**config.mk**
```make
export PLATFORM = ihp-sg13g2
export DESIGN_NAME = seg7_scan_ctrl
export DESIGN_NICKNAME = d
export VERILOG_FILES = /design/src/rtl/seg7_pkg.sv /design/src/rtl/seg7_hex_decode.sv /design/src/rtl/seg7_scan_ctrl.sv
export SDC_FILE = /design/constraint.sdc
export NUM_CORES = 1
export LEC_CHECK = 0
export BUFFER_PORTS_ARGS = -buffer_cell sg13g2_buf_2
export CORE_UTILIZATION = 35
export CTS_BUF_LIST = sg13g2_buf_4 sg13g2_buf_8
export DETAILED_ROUTE_END_ITERATION = 16
export SLEW_MARGIN = 15
export SYNTH_ARGS = -nofsm -noshare
export SYNTH_HDL_FRONTEND = slang
export SYNTH_HIERARCHICAL = 1
export SYNTH_SLANG_ARGS = --single-unit
```
**constraint.sdc**
```tcl
create_clock -name sysclk -period 2.45 [get_ports sysclk]
set_input_delay 0.245 -clock sysclk [delete_from_list [all_inputs] [get_ports sysclk]]
set_output_delay 0.245 -clock sysclk [all_outputs]
set_load 0.005 [all_outputs]
```
**src/rtl/seg7_pkg.sv**
```systemverilog
`default_nettype none
//------------------------------------------------------------
// Module : seg7_pkg
// Brief  : hex glyph table (active-high) and counter sizing.
// Rev    : 1.0
//------------------------------------------------------------
package seg7_pkg;

  localparam logic [6:0] SEG_BLANK = 7'h00;

  // Index 0 is the rightmost entry; bit order is {g,f,e,d,c,b,a}.
  localparam logic [15:0][6:0] HEX_SEG = {
    7'h71, 7'h79, 7'h5E, 7'h39, 7'h7C, 7'h77, 7'h6F, 7'h7F,
    7'h07, 7'h7D, 7'h6D, 7'h66, 7'h4F, 7'h5B, 7'h06, 7'h3F
  };

  function automatic int cnt_width(input int n);
    return (n <= 1) ? 1 : $clog2(n);
  endfunction

endpackage
`default_nettype wire

```
**src/rtl/seg7_hex_decode.sv**
```systemverilog
`default_nettype none
//------------------------------------------------------------
// Module : seg7_hex_decode
// Brief  : nibble + blank to active-high segment pattern.
// Rev    : 1.0
//------------------------------------------------------------
module seg7_hex_decode
  import seg7_pkg::*;
(
  input  logic [3:0] nibble,
  input  logic       blank,
  output logic [6:0] seg_hi
);

  always_comb begin
    seg_hi = HEX_SEG[nibble];
    if (blank) seg_hi = SEG_BLANK;
  end

endmodule
`default_nettype wire

```
**src/rtl/seg7_scan_ctrl.sv**
```systemverilog
`default_nettype none
//------------------------------------------------------------
// Module : seg7_scan_ctrl
// Brief  : multiplexed N-digit 7-segment scanner with PWM/blink.
// Rev    : 1.0
//------------------------------------------------------------
module seg7_scan_ctrl
  import seg7_pkg::*;
#(
  parameter int DIGITS         = 4,
  parameter int SCAN_DIV       = 10000,
  parameter int BLINK_FRAMES   = 25,
  parameter bit SEG_ACTIVE_LOW = 1'b1,
  parameter bit AN_ACTIVE_LOW  = 1'b0
) (
  input  logic                  sysclk,
  input  logic                  reset,
  input  logic                  load,
  input  logic [4*DIGITS-1:0]   digits_in,
  input  logic [DIGITS-1:0]     dp_in,
  input  logic [DIGITS-1:0]     blink_in,
  input  logic                  lz_blank,
  input  logic [2:0]            brightness,
  output logic [6:0]            seg,
  output logic                  dp,
  output logic [DIGITS-1:0]     an,
  output logic                  frame_tick
);

  localparam int SW = cnt_width(SCAN_DIV);
  localparam int IW = cnt_width(DIGITS);
  localparam int FW = cnt_width(BLINK_FRAMES);
  localparam int PW = SW + 4;
  localparam logic [6:0]        SEG_OFF = {7{SEG_ACTIVE_LOW}};
  localparam logic [DIGITS-1:0] AN_OFF  = {DIGITS{AN_ACTIVE_LOW}};

  logic [SW-1:0]       r_slot_cnt;
  logic [IW-1:0]       r_dig_idx;
  logic [FW-1:0]       r_frame_cnt;
  logic                r_blink_phase;
  logic [2:0]          r_bright;
  logic [4*DIGITS-1:0] r_pend_dig, r_act_dig;
  logic [DIGITS-1:0]   r_pend_dp, r_act_dp, r_pend_blk, r_act_blk;

  logic                w_slot_wrap, w_frame_bnd;
  logic [3:0]          w_nib;
  logic                w_sel_dp, w_sel_blk, w_zero_tail, w_lz, w_blink_off, w_on;
  logic [DIGITS-1:0]   w_onehot, w_an_hi;
  logic [2:0]          w_bright_eff;
  logic [PW-1:0]       w_on_cycles;
  logic [6:0]          w_seg_hi;
  logic                w_dp_hi;

  always_comb begin
    w_slot_wrap = (r_slot_cnt == SW'(SCAN_DIV - 1));
    w_frame_bnd = w_slot_wrap && (r_dig_idx == IW'(DIGITS - 1));
  end

  always_ff @(posedge sysclk or posedge reset) begin
    if (reset) begin
      r_slot_cnt    <= '0;
      r_dig_idx     <= '0;
      r_frame_cnt   <= '0;
      r_blink_phase <= 1'b0;
      r_bright      <= '0;
    end else begin
      r_slot_cnt <= w_slot_wrap ? '0 : r_slot_cnt + SW'(1);
      if (w_slot_wrap) r_dig_idx <= w_frame_bnd ? '0 : r_dig_idx + IW'(1);
      if (r_slot_cnt == '0) r_bright <= brightness;
      if (w_frame_bnd) begin
        if (r_frame_cnt == FW'(BLINK_FRAMES - 1)) begin
          r_frame_cnt   <= '0;
          r_blink_phase <= ~r_blink_phase;
        end else begin
          r_frame_cnt <= r_frame_cnt + FW'(1);
        end
      end
    end
  end

  // A load on the boundary edge bypasses pending so it shows in the new frame.
  always_ff @(posedge sysclk or posedge reset) begin
    if (reset) begin
      r_pend_dig <= '0;
      r_pend_dp  <= '0;
      r_pend_blk <= '0;
      r_act_dig  <= '0;
      r_act_dp   <= '0;
      r_act_blk  <= '0;
    end else begin
      if (load) begin
        r_pend_dig <= digits_in;
        r_pend_dp  <= dp_in;
        r_pend_blk <= blink_in;
      end
      if (w_frame_bnd) begin
        r_act_dig <= load ? digits_in : r_pend_dig;
        r_act_dp  <= load ? dp_in     : r_pend_dp;
        r_act_blk <= load ? blink_in  : r_pend_blk;
      end
    end
  end

  // Walk from the most significant digit down so w_zero_tail covers k..DIGITS-1.
  always_comb begin
    w_nib       = '0;
    w_sel_dp    = 1'b0;
    w_sel_blk   = 1'b0;
    w_zero_tail = 1'b1;
    w_lz        = 1'b0;
    w_onehot    = '0;
    for (int k = DIGITS - 1; k >= 0; k--) begin
      w_zero_tail = w_zero_tail && (r_act_dig[4*k +: 4] == 4'h0);
      if (r_dig_idx == IW'(k)) begin
        w_nib       = r_act_dig[4*k +: 4];
        w_sel_dp    = r_act_dp[k];
        w_sel_blk   = r_act_blk[k];
        w_lz        = lz_blank && (k != 0) && w_zero_tail;
        w_onehot[k] = 1'b1;
      end
    end
  end

  always_comb begin
    w_bright_eff = (r_slot_cnt == '0) ? brightness : r_bright;
    w_on_cycles  = ((PW'(w_bright_eff) + PW'(1)) * PW'(SCAN_DIV)) >> 3;
    w_on         = PW'(r_slot_cnt) < w_on_cycles;
    w_blink_off  = w_sel_blk && r_blink_phase;
    w_dp_hi      = w_sel_dp && !w_blink_off;
    w_an_hi      = w_on ? w_onehot : '0;
  end

  seg7_hex_decode u_dec (
    .nibble (w_nib),
    .blank  (w_lz || w_blink_off),
    .seg_hi (w_seg_hi)
  );

  always_ff @(posedge sysclk or posedge reset) begin
    if (reset) begin
      seg        <= SEG_OFF;
      dp         <= SEG_ACTIVE_LOW;
      an         <= AN_OFF;
      frame_tick <= 1'b0;
    end else begin
      seg        <= w_seg_hi ^ SEG_OFF;
      dp         <= w_dp_hi ^ SEG_ACTIVE_LOW;
      an         <= w_an_hi ^ AN_OFF;
      frame_tick <= w_frame_bnd;
    end
  end

endmodule
`default_nettype wire

```
==> impl_metrics.csv, run 1 <==
group,metric,value,unit
status,status,"finished, violations left",
status,violations,"max-fanout violations",
drt,viasPerCell,6.48,
floorplanning,num_io_pins,44,
placed_design,hpwl,9.27,mm
timing,setup_viol,0,
worst_setup_path,worstSetupEndpointType,"register",
clocking,cts_root_buf,"buf_8",
timing,drv_fanout,1,
timing,setup_ws,0.428,ns
logic_synthesis,ys_seq_area_share,55.2,%
logic_synthesis,synth.mux.area_fraction,16.4,%
floorplanning,rows,38,
logic_synthesis,synthTopCellsByArea,"dfrbpq_1 55%, mux2_1 13%, mux4_1 3.0%, xnor2_1 2.9%, a221oi_1 2.1%",
worst_setup_path,r2r_start,"r_slot_cnt[9]",
drt,wire_per_inst,27.3,um
cells_and_area,drive_above_1_share,16.8,%
power_and_ir_drop,p_leak,838,nW
worst_setup_path,rrSetupSlack,0.43,ns
global_routing,grt_use_total,5.13,%
cells_and_area,syn2layout_area_growth,11.2,%
job,maxCapViolations,0,
timing,tightest_slew,0.408,ns
drt,ant_nets,0,
global_routing,busiest_layer,"Metal2",
clocking,numClockSinks,86,
logic_synthesis,synth_flop_cell,"dfrbpq_1",
placed_design,portBuffers,43,
logic_synthesis,synth_comb_area_leader,"multiplexers",
worst_setup_path,timing.critical_path.mode_cell,"a221oi_1",
clocking,clockBufferDepth,2,
logic_synthesis,synth.distinct_cells,37,
worst_setup_path,cpMaxStageDelayCell,"nand4_1",
worst_setup_path,reg2reg_depth,9,
timing,hold_violations,0,
drt,drc,0,
cells_and_area,nNetsFinal,470,
global_routing,use_metal4,0.0269,%
timing,drv_slew,0,
cells_and_area,diodes,0,
floorplanning,die_area,33400,um2
clocking,htreeDepth,4,
placed_design,placed_area,8030,um2
cells_and_area,fin_area,8490,um2
timing,fin_crit,2.02,ns
global_routing,grt_pass1_wl,19.9,mm
clocking,cts_resized,0,
timing,rsz0062_at_grt,"false",
worst_setup_path,reg2reg_to,"an[1]",
logic_synthesis,synth_area,7630,um2
global_routing,antenna_found_initial,0,
floorplanning,die_h,183,um
placed_design,finalWeightedCongestion,0.483,
clocking,cts_made_buffers,17,
worst_setup_path,cp_data_required_time,2.55,ns
hold_path,hp-class,"in2reg",
clocking,post-cts-setup-buffers,0,
drt,vias,2895,
logic_synthesis,synth_xor_area_share,3.99,%
worst_setup_path,arrival,2.12,ns
floorplanning,fp.dieW,183,um
timing,relSlewSlack,83.7,%
placed_design,pre_cts_ws,0.465,ns
hold_path,hold_end,"r_pend_dig[2]",
logic_synthesis,synthSimpleGateAreaFrac,14.7,%
floorplanning,coreArea,21200,um2
clocking,cts_hold_buf,0,
floorplanning,start_util,36.1,%
worst_setup_path,crit_path_start_kind,"register",
global_routing,overflow,0,
power_and_ir_drop,power_density,342,nW/um2
worst_setup_path,critPathMaxStageDelay,0.39,ns
drt,routed_wl,12.2,mm
logic_synthesis,synthesis.instances,365,
clocking,clkTransAtPathRegs,0.03,ns
clocking,insertion_delay,0.23,ns
global_routing,grt_max_degree,17,
logic_synthesis,synth_nets,396,
timing,fin_worst_skew,0.00801,ns
global_routing,grt_pass1_vias,3124,
logic_synthesis,yosysTopAreaCellShare,55.2,%
drt,initialDrtViolationCount,205,
logic_synthesis,synth-seq-cells,86,
power_and_ir_drop,peakVddDrop,0.00463,V
global_routing,grt_use_metal3,8.30,%
hold_path,hp-start,"digits_in[2]",
clocking,cts_tree,"done",
worst_setup_path,cp_top_family,"simple AND/OR/NAND/NOR gates",
timing,finalSetupTns,0,ns
worst_setup_path,crit_buf_inv,1,
worst_setup_path,crit_chain,"nor4_1, nand4_1, mux2_1, inv_1, a21o_1, a221oi_1, a21oi_1, a221oi_1, nor3_1",
logic_synthesis,synth_compound_area_share,5.25,%
timing,clock.fmax,495,MHz
timing,finalCritPeriodShare,82.5,%
global_routing,grt_util_metal2,12.6,%
floorplanning,tapCellCount,0,
drt,drt_pass1_iterations,4,
logic_synthesis,syn_area_per_cell,20.9,um2
logic_synthesis,yosysWarnings,4,
logic_synthesis,synth_top_cell_by_area,"dfrbpq_1",
worst_setup_path,path_class,"reg2reg",
worst_setup_path,cp_max_fo,8,
hold_path,hold_path_depth,2,
[layout by cell type, fill, tap and decap left out]
| cell | synthesis | layout |
|---|---|---|
| a21o_1 | 3 | 3 |
| a21oi_1 | 9 | 9 |
| a221oi_1 | 11 | 11 |
| a22oi_1 | 2 | 2 |
| and2_1 | 9 | 9 |
| and2_2 | 1 | 1 |
| and3_1 | 1 | 1 |
| and4_1 | 5 | 5 |
| buf_1 | 11 | 27 |
| buf_2 | 2 | 45 |
| buf_8 | 2 | 17 |
| dfrbpq_1 | 86 | 86 |
| inv_1 | 24 | 34 |
| inv_2 | 1 | 1 |
| mux2_1 | 54 | 54 |
| mux2_2 | 2 | 2 |
| mux4_1 | 6 | 6 |
| nand2_1 | 19 | 19 |
| nand2b_1 | 5 | 5 |
| nand3_1 | 14 | 14 |
| nand3b_1 | 1 | 1 |
| nand4_1 | 6 | 6 |
| nor2_1 | 18 | 18 |
| nor2_2 | 2 | 2 |
| nor2b_1 | 7 | 7 |
| nor2b_2 | 2 | 2 |
| nor3_1 | 14 | 14 |
| nor3_2 | 1 | 1 |
| nor4_1 | 7 | 7 |
| nor4_2 | 3 | 3 |
| o21ai_1 | 11 | 11 |
| or2_1 | 2 | 2 |
| or2_2 | 1 | 1 |
| xnor2_1 | 15 | 15 |
| xor2_1 | 6 | 6 |
[how the worst max path moves through the flow]
| stage | end | start | cells after the start | slack, ns |
|---|---|---|---|---|
| 2_1_floorplan | an[0] | reset | 1 | 0.51 |
| 3_3_place_gp | r_act_dig[0] | r_slot_cnt[10] | 7 | 0.54 |
| 3_5_place_dp | an[1] | r_slot_cnt[4] | 9 | 0.46 |
| 4_1_cts | an[1] | r_slot_cnt[4] | 9 | 0.46 |
| 5_1_grt | an[2] | r_slot_cnt[4] | 9 | 0.25 |
| 6_report | an[1] | r_slot_cnt[9] | 9 | 0.43 |
[cell usage after synthesis, types with 2 or more instances]
library cell  number
a21o_1             3
xor2_1             6
nor2b_1            7
nor2_1            18
nor4_1             7
a221oi_1          11
o21ai_1           11
nor2b_2            2
buf_1             11
and2_1             9
a22oi_1            2
mux2_2             2
inv_1             24
nand2b_1           5
xnor2_1           15
buf_8              2
a21oi_1            9
nor3_1            14
or2_1              2
and4_1             5
nor2_2             2
nand4_1            6
buf_2              2
nor4_2             3
nand2_1           19
dfrbpq_1          86
mux2_1            54
nand3_1           14
mux4_1             6
[stage by stage]
stage / hold slack (ns) / util, % / power [mW] / cells
2_1_floorplan: 0.256 / - / 2.00 / 365
3_3_place_gp: 0.271 / 37.9 / 2.04 / 420
3_5_place_dp: 0.272 / 37.9 / 2.04 / 420
4_1_cts: 0.209 / 40.1 / 2.92 / 447
5_1_grt: 0.202 / 40.1 / 2.99 / 447
6_report: 0.225 / 40.1 / 2.90 / 447
[kinds of logic after synthesis]
logic type / after synthesis
compound gates: 36
xor+xnor: 21
buf+inv: 42
flops: 86
mux: 62
simple gates: 118
[report_power, final]
part	total, mW	internal [mW]	switching (mW)
combinational	0.103	0.0493	0.0534
clock	0.883	0.517	0.365
sequential	1.92	1.91	0.00847
[routing by layer]
layer   share of wire (%)  wire, um  vias to the layer above
Metal2                 52      6350                     1307
Metal5                  0         0                        -
Metal1                  -         -                     1517
Metal4                2.9       352                        0
Metal3                 45      5480                       71
[final cells by class]
| cell class | count | area [um2] |
|---|---|---|
| Fill cell | 1289 | 12700 |
| Sequential cell | 86 | 4210 |
| Multi-Input combinational cell | 237 | 3080 |
| Timing Repair Buffer | 72 | 604 |
| Clock buffer | 17 | 401 |
| Inverter | 25 | 138 |
| Clock inverter | 10 | 54.4 |
[sequential cells by signal (all words and copies together) (netlist names), 2 cells and up]
name	count
r_dig_idx	2
an	4
r_act_dig	16
r_pend_blk	4
r_pend_dig	16
r_act_dp	4
r_slot_cnt	14
r_bright	3
seg	7
r_pend_dp	4
r_frame_cnt	5
r_act_blk	4
Note: power is estimated with default switching activity, not from simulation.
==> run 2, diff against run 1 <==
- ABC_AREA: default -> 1
- clock period: 2.45 -> 2.05 ns (I/O delays scaled with it)
==> impl_metrics.csv, run 2 <==
group,metric,value,unit
status,status,"finished, violations left",
status,violations,"max-fanout violations",
drt,ant_nets,0,
worst_setup_path,crit_path_start_kind,"register",
logic_synthesis,synthTopCellsByCount,"86 x dfrbpq_1, 49 x nand2_1, 47 x inv_1",
worst_setup_path,arrival,1.79,ns
clocking,clockBufferDepth,2,
clocking,cts_made_buffers,17,
clocking,clkTransAtPathRegs,0.03,ns
drt,dr_wl_metal3,5.43,mm
cells_and_area,layout_common_cells,"86 x dfrbpq_1, 57 x inv_1, 49 x nand2_1",
clocking,post-cts-setup-buffers,0,
power_and_ir_drop,power_density,413,nW/um2
timing,fin_worst_skew,0.00710,ns
placed_design,finalWeightedCongestion,0.486,
logic_synthesis,yosysWarnings,4,
placed_design,numPlacedInstances,463,
floorplanning,rows,38,
drt,initialDrtViolationCount,126,
global_routing,grt_pass1_vias,3086,
floorplanning,tapCellCount,0,
logic_synthesis,synth-seq-cells,86,
floorplanning,coreArea,20900,um2
worst_setup_path,cpMaxStageDelayCell,"dfrbpq_1",
logic_synthesis,synth_top_cell_by_area,"dfrbpq_1",
worst_setup_path,cp_data_required_time,2.14,ns
worst_setup_path,crit_chain,"nor2_2, nand2_2, nor2b_2, nand3_1, and2_1, nor2_2, inv_2, nand2_2, o21ai_1, o21ai_1, nor4_2, nand2_2, nand2_2, a21oi_1",
floorplanning,die_h,181,um
cells_and_area,diodes,0,
timing,setup_viol,0,
cells_and_area,reg_top3,"r_act_dig: 16 flops, r_pend_dig: 16 flops, r_slot_cnt: 14 flops",
cells_and_area,fillers,1288,
worst_setup_path,path_class,"reg2reg",
timing,rsz0062_at_grt,"false",
logic_synthesis,synth.distinct_cells,32,
cells_and_area,fin_cells,490,
drt,vias,2851,
floorplanning,num_io_pins,44,
floorplanning,start_util,35.6,%
drt,viasPerCell,5.82,
timing,drv_fanout,1,
worst_setup_path,cp_max_fo,7,
timing,finalSetupTns,0,ns
clocking,cts_hold_buf,0,
clocking,numClockSinks,86,
global_routing,antenna_found_initial,0,
drt,wire_per_inst,24.1,um
timing,relSlewSlack,80.9,%
cells_and_area,nNetsFinal,513,
drt,wl_metal4,158,um
timing,setup_ws,0.347,ns
hold_path,hp-class,"in2reg",
power_and_ir_drop,p_leak,828,nW
worst_setup_path,critPathMaxStageDelay,0.23,ns
timing,clock.fmax,587,MHz
cells_and_area,syn2layout_area_growth,12.5,%
clocking,cts_resized,0,
timing,finalCritPeriodShare,83.1,%
logic_synthesis,ys_seq_area_share,56.7,%
floorplanning,die_area,32700,um2
worst_setup_path,timing.critical_path.mode_cell,"nand2_2",
clocking,cts_tree,"done",
placed_design,portBuffers,43,
logic_synthesis,synthMostInstantiatedCell,"dfrbpq_1",
worst_setup_path,worstSetupEndpointType,"register",
timing,drv_slew,0,
drt,drt-metal2-wl,6.24,mm
global_routing,grt_use_total,5.05,%
global_routing,grt_pass1_wl,19.1,mm
drt,drc,0,
cells_and_area,drive_above_1_share,22.4,%
placed_design,hpwl,9.23,mm
drt,routed_wl,11.8,mm
placed_design,pre_cts_ws,0.344,ns
logic_synthesis,syn_area_per_cell,18.5,um2
clocking,htreeDepth,4,
drt,drt_pass1_iterations,4,
logic_synthesis,synthesis.instances,401,
timing,fin_crit,1.70,ns
logic_synthesis,synth_area,7430,um2
timing,whs,0.183,ns
global_routing,grt_max_degree,17,
job,maxCapViolations,0,
clocking,cts_root_buf,"buf_8",
logic_synthesis,yosysTopAreaCellShare,56.7,%
global_routing,overflow,0,
floorplanning,fp.dieW,181,um
clocking,insertion_delay,0.23,ns
timing,hold_violations,0,
logic_synthesis,synth_nets,432,
logic_synthesis,synthTopCellsByArea,"dfrbpq_1 57%, mux2_1 10%, nand2_1 4.8%, nand2_2 4.2%, inv_1 3.4%",
cells_and_area,layout_commonest_cell,"dfrbpq_1",
power_and_ir_drop,peakVddDrop,0.00462,V
timing,tightest_slew,0.479,ns
logic_synthesis,synth_flop_cell,"dfrbpq_1",
## run 2: final cells by class
type	count	area, um2	share of cell area [%]
clock buffers	17	401	4.80
inverters	51	296	3.54
repair buffers	71	593	7.10
flip-flops and latches	86	4210	50.4
multi-input cells	255	2800	33.5
clock inverters	10	54.4	0.651
## run 2: worst max-delay path, delay by kind of cell (launching register included)
kind / cells / cell delay, ns
buffers and inverters: 1 / 0.05
DFF: 1 / 0.23
AOI/OAI and AO/OA: 3 / 0.31
and+or+nand+nor: 10 / 0.97
## run 2: layer usage
metal   up-vias  track usage, %  share of wire (%)
Metal1     1563               -                  -
Metal2     1246            12.5                 53
Metal3       38            8.18                 46
Metal4        4          0.0137                1.3
Metal5        -               0              0.051
## run 2: final timing paths
check                      cells past startpoint             end          start  slack, ns
setup reg to reg                              14           an[0]  r_slot_cnt[5]       0.35
setup / recovery                              14           an[0]  r_slot_cnt[5]       0.35
hold reg to reg                                1   r_slot_cnt[0]  r_slot_cnt[0]       0.27
hold / removal                                 2  r_pend_dig[15]  digits_in[15]       0.18
min in group asynchronous                      2    r_act_blk[0]          reset       0.29
max in group asynchronous                      4   r_pend_dig[5]          reset       1.21
## run 2: power by group
part	switching [mW]	internal, mW
sequential	0.00823	2.27
combinational	0.0649	0.0578
clock	0.434	0.618
## run 2: stage by stage
| stage | cell area, um2 | power [mW] | util [%] |
|---|---|---|---|
| 2_1_floorplan | 7430 | 2.38 | - |
| 3_3_place_gp | 7910 | 2.42 | 37.8 |
| 3_5_place_dp | 7910 | 2.42 | 37.8 |
| 4_1_cts | 8360 | 3.48 | 40.0 |
| 5_1_grt | 8360 | 3.55 | 40.0 |
| 6_report | 8360 | 3.45 | 40.0 |
## run 2: logic make-up (layout without fill, tap and decap cells)
| logic type | after synthesis | in the layout | share of synthesized area, % |
|---|---|---|---|
| flops | 86 | 86 | 56.7 |
| simple gates | 148 | 148 | 17.8 |
| buf+inv | 60 | 149 | 5.61 |
| compound gates | 52 | 52 | 7.05 |
| xor+xnor | 12 | 12 | 2.34 |
| mux | 43 | 43 | 10.5 |
==> run 3, diff against run 2 <==
- ABC_AREA: 1 -> 0
- clock period: 2.05 -> 1.45 ns (I/O delays scaled with it)
==> impl_metrics.csv, run 3 (synthesized netlist as in run 1, its figures left out) <==
group,metric,value,unit
status,status,"finished, violations left",
status,violations,"max-fanout violations, negative setup slack",
worst_setup_path,cp_max_fo,4,
drt,initialDrtViolationCount,192,
placed_design,portBuffers,43,
floorplanning,die_area,33400,um2
cells_and_area,multiInputGateArea,3140,um2
timing,hold_violations,0,
cells_and_area,regArea,4220,um2
floorplanning,num_io_pins,44,
power_and_ir_drop,peakVddDrop,0.00534,V
floorplanning,die_h,183,um
cells_and_area,drive_above_1_share,21.7,%
floorplanning,coreArea,21200,um2
drt,vias,3122,
timing,setup_viol,8,
worst_setup_path,cp_data_required_time,1.55,ns
worst_setup_path,r2r_start,"r_slot_cnt[4]",
drt,drc,0,
drt,drt_pass1_iterations,4,
worst_setup_path,reg2reg_to,"an[0]",
clocking,cts_hold_buf,0,
drt,ant_nets,0,
cells_and_area,reg_top3,"r_act_dig: 16 flops, r_pend_dig: 16 flops, r_slot_cnt: 14 flops",
timing,clock.fmax,620,MHz
floorplanning,start_util,36.1,%
timing,setup_ws,-0.163,ns
timing,rsz0062_at_grt,"true",
worst_setup_path,crit_path_start_kind,"register",
global_routing,grt_pass1_wl,21.0,mm
timing,drv_fanout,1,
global_routing,grt_pass1_vias,3334,
timing,fin_worst_skew,0.00897,ns
timing,relSlewSlack,90.3,%
clocking,clkTransAtPathRegs,0.03,ns
cells_and_area,layout_commonest_cell,"dfrbpq_1",
power_and_ir_drop,power_density,533,nW/um2
placed_design,pre_cts_ws,-0.189,ns
clocking,clockBufferDepth,2,
clocking,cts_made_buffers,17,
worst_setup_path,worstSetupEndpoint,"an[0]",
power_and_ir_drop,p_leak,806,nW
global_routing,antenna_found_initial,0,
clocking,cts_tree,"done",
timing,finalSetupTns,-0.681,ns
cells_and_area,syn2layout_area_growth,20.5,%
timing,fin_crit,1.61,ns
global_routing,grt_use_total,5.50,%
worst_setup_path,critPathLaunch,"r_slot_cnt[4]",
timing,whs,0.126,ns
worst_setup_path,arrival,1.72,ns
worst_setup_path,worstSetupEndpointType,"register",
floorplanning,tapCellCount,0,
worst_setup_path,rrSetupSlack,-0.16,ns
clocking,cts_root_buf,"buf_8",
cells_and_area,fillers,1249,
floorplanning,rows,38,
clocking,insertion_delay,0.23,ns
worst_setup_path,reg2reg_depth,11,
job,maxCapViolations,0,
hold_path,hp-class,"in2reg",
global_routing,overflow,0,
clocking,htreeDepth,4,
cells_and_area,diodes,0,
cells_and_area,layout_common_cells,"80 x dfrbpq_1, 66 x buf_1, 54 x mux2_1",
timing,finalCritPeriodShare,111,%
drt,routed_wl,13.0,mm
drt,wire_per_inst,25.8,um
cells_and_area,nNetsFinal,525,
placed_design,finalWeightedCongestion,0.498,
timing,tightest_slew,0.242,ns
placed_design,hpwl,9.69,mm
global_routing,grt_max_degree,17,
clocking,numClockSinks,86,
timing,drv_slew,0,
cells_and_area,fin_util,43.4,%
floorplanning,fp.dieW,183,um
drt,viasPerCell,6.22,
worst_setup_path,path_class,"reg2reg",
## run 3: cell count changes in the layout (fill, tap and decap cells not counted), sizes merged, moves of 6 or more
| cell | delta |
|---|---|
| a21oi | -12 |
| nor2 | -14 |
| nor4 | +7 |
| mux2 | +13 |
| a22oi | -10 |
| nand2 | -59 |
| buf | +56 |
| nor3 | +6 |
| and2 | +8 |
| a221oi | +8 |
| mux4 | +6 |
| inv | -26 |
## run 3: metal layers
| layer | wire (um) | GRT usage (%) |
|---|---|---|
| Metal3 | 5820 | 8.68 |
| Metal2 | 6790 | 13.8 |
| Metal5 | 0 | 0 |
| Metal4 | 365 | 0.0806 |
## run 3: worst min path at each step
| stage | cells past startpoint | end | start |
|---|---|---|---|
| global placement | 1 | r_blink_phase | r_blink_phase |
| CTS | 2 | r_pend_dig[2] | digits_in[2] |
| floorplan | 1 | r_blink_phase | r_blink_phase |
| detailed placement | 1 | r_blink_phase | r_blink_phase |
| finish | 2 | r_pend_dig[5] | digits_in[5] |
| global route | 2 | r_pend_dig[2] | digits_in[2] |
## run 3: power by group
part           switching (mW)  internal, mW
clock network           0.600         0.873
registers              0.0152          3.23
logic                  0.0901        0.0877
## run 3: stage by stage
step	cells	instance area (um2)	power, mW
after floorplan	365	7660	3.38
after global placement	457	8370	3.45
after detailed placement	457	8370	3.45
after CTS	497	9080	4.93
after global routing	502	9200	5.04
final	502	9200	4.90
## run 3: cell type report
cell class	instances	area share (%)
Clock buffer	17	4.36
Clock inverter	10	0.592
Inverter	25	1.54
Multi-Input combinational cell	237	34.2
Sequential cell	86	45.9
Timing Repair Buffer	127	13.4
## run 3: repair_timing
action / 4_1_cts / 5_1_grt
gates cloned: 0 / 0
resized for setup: 18 / 18
pin swaps: 5 / 13
setup buffers: 13 / 11
hold endpoints to repair: 0 / 0
setup endpoints to repair: 28 / 35
## run 3: worst max-delay path, cell delays in order (launching register included)
cell and delay [ns]:
dfrbpq_2 0.19, nor4_2 0.19, nand4_1 0.13, buf_4 0.12
mux2_1 0.15, inv_2 0.04, a21o_1 0.10, a221oi_1 0.17
a21oi_1 0.07, a221oi_1 0.15, buf_2 0.13, nor3_1 0.04
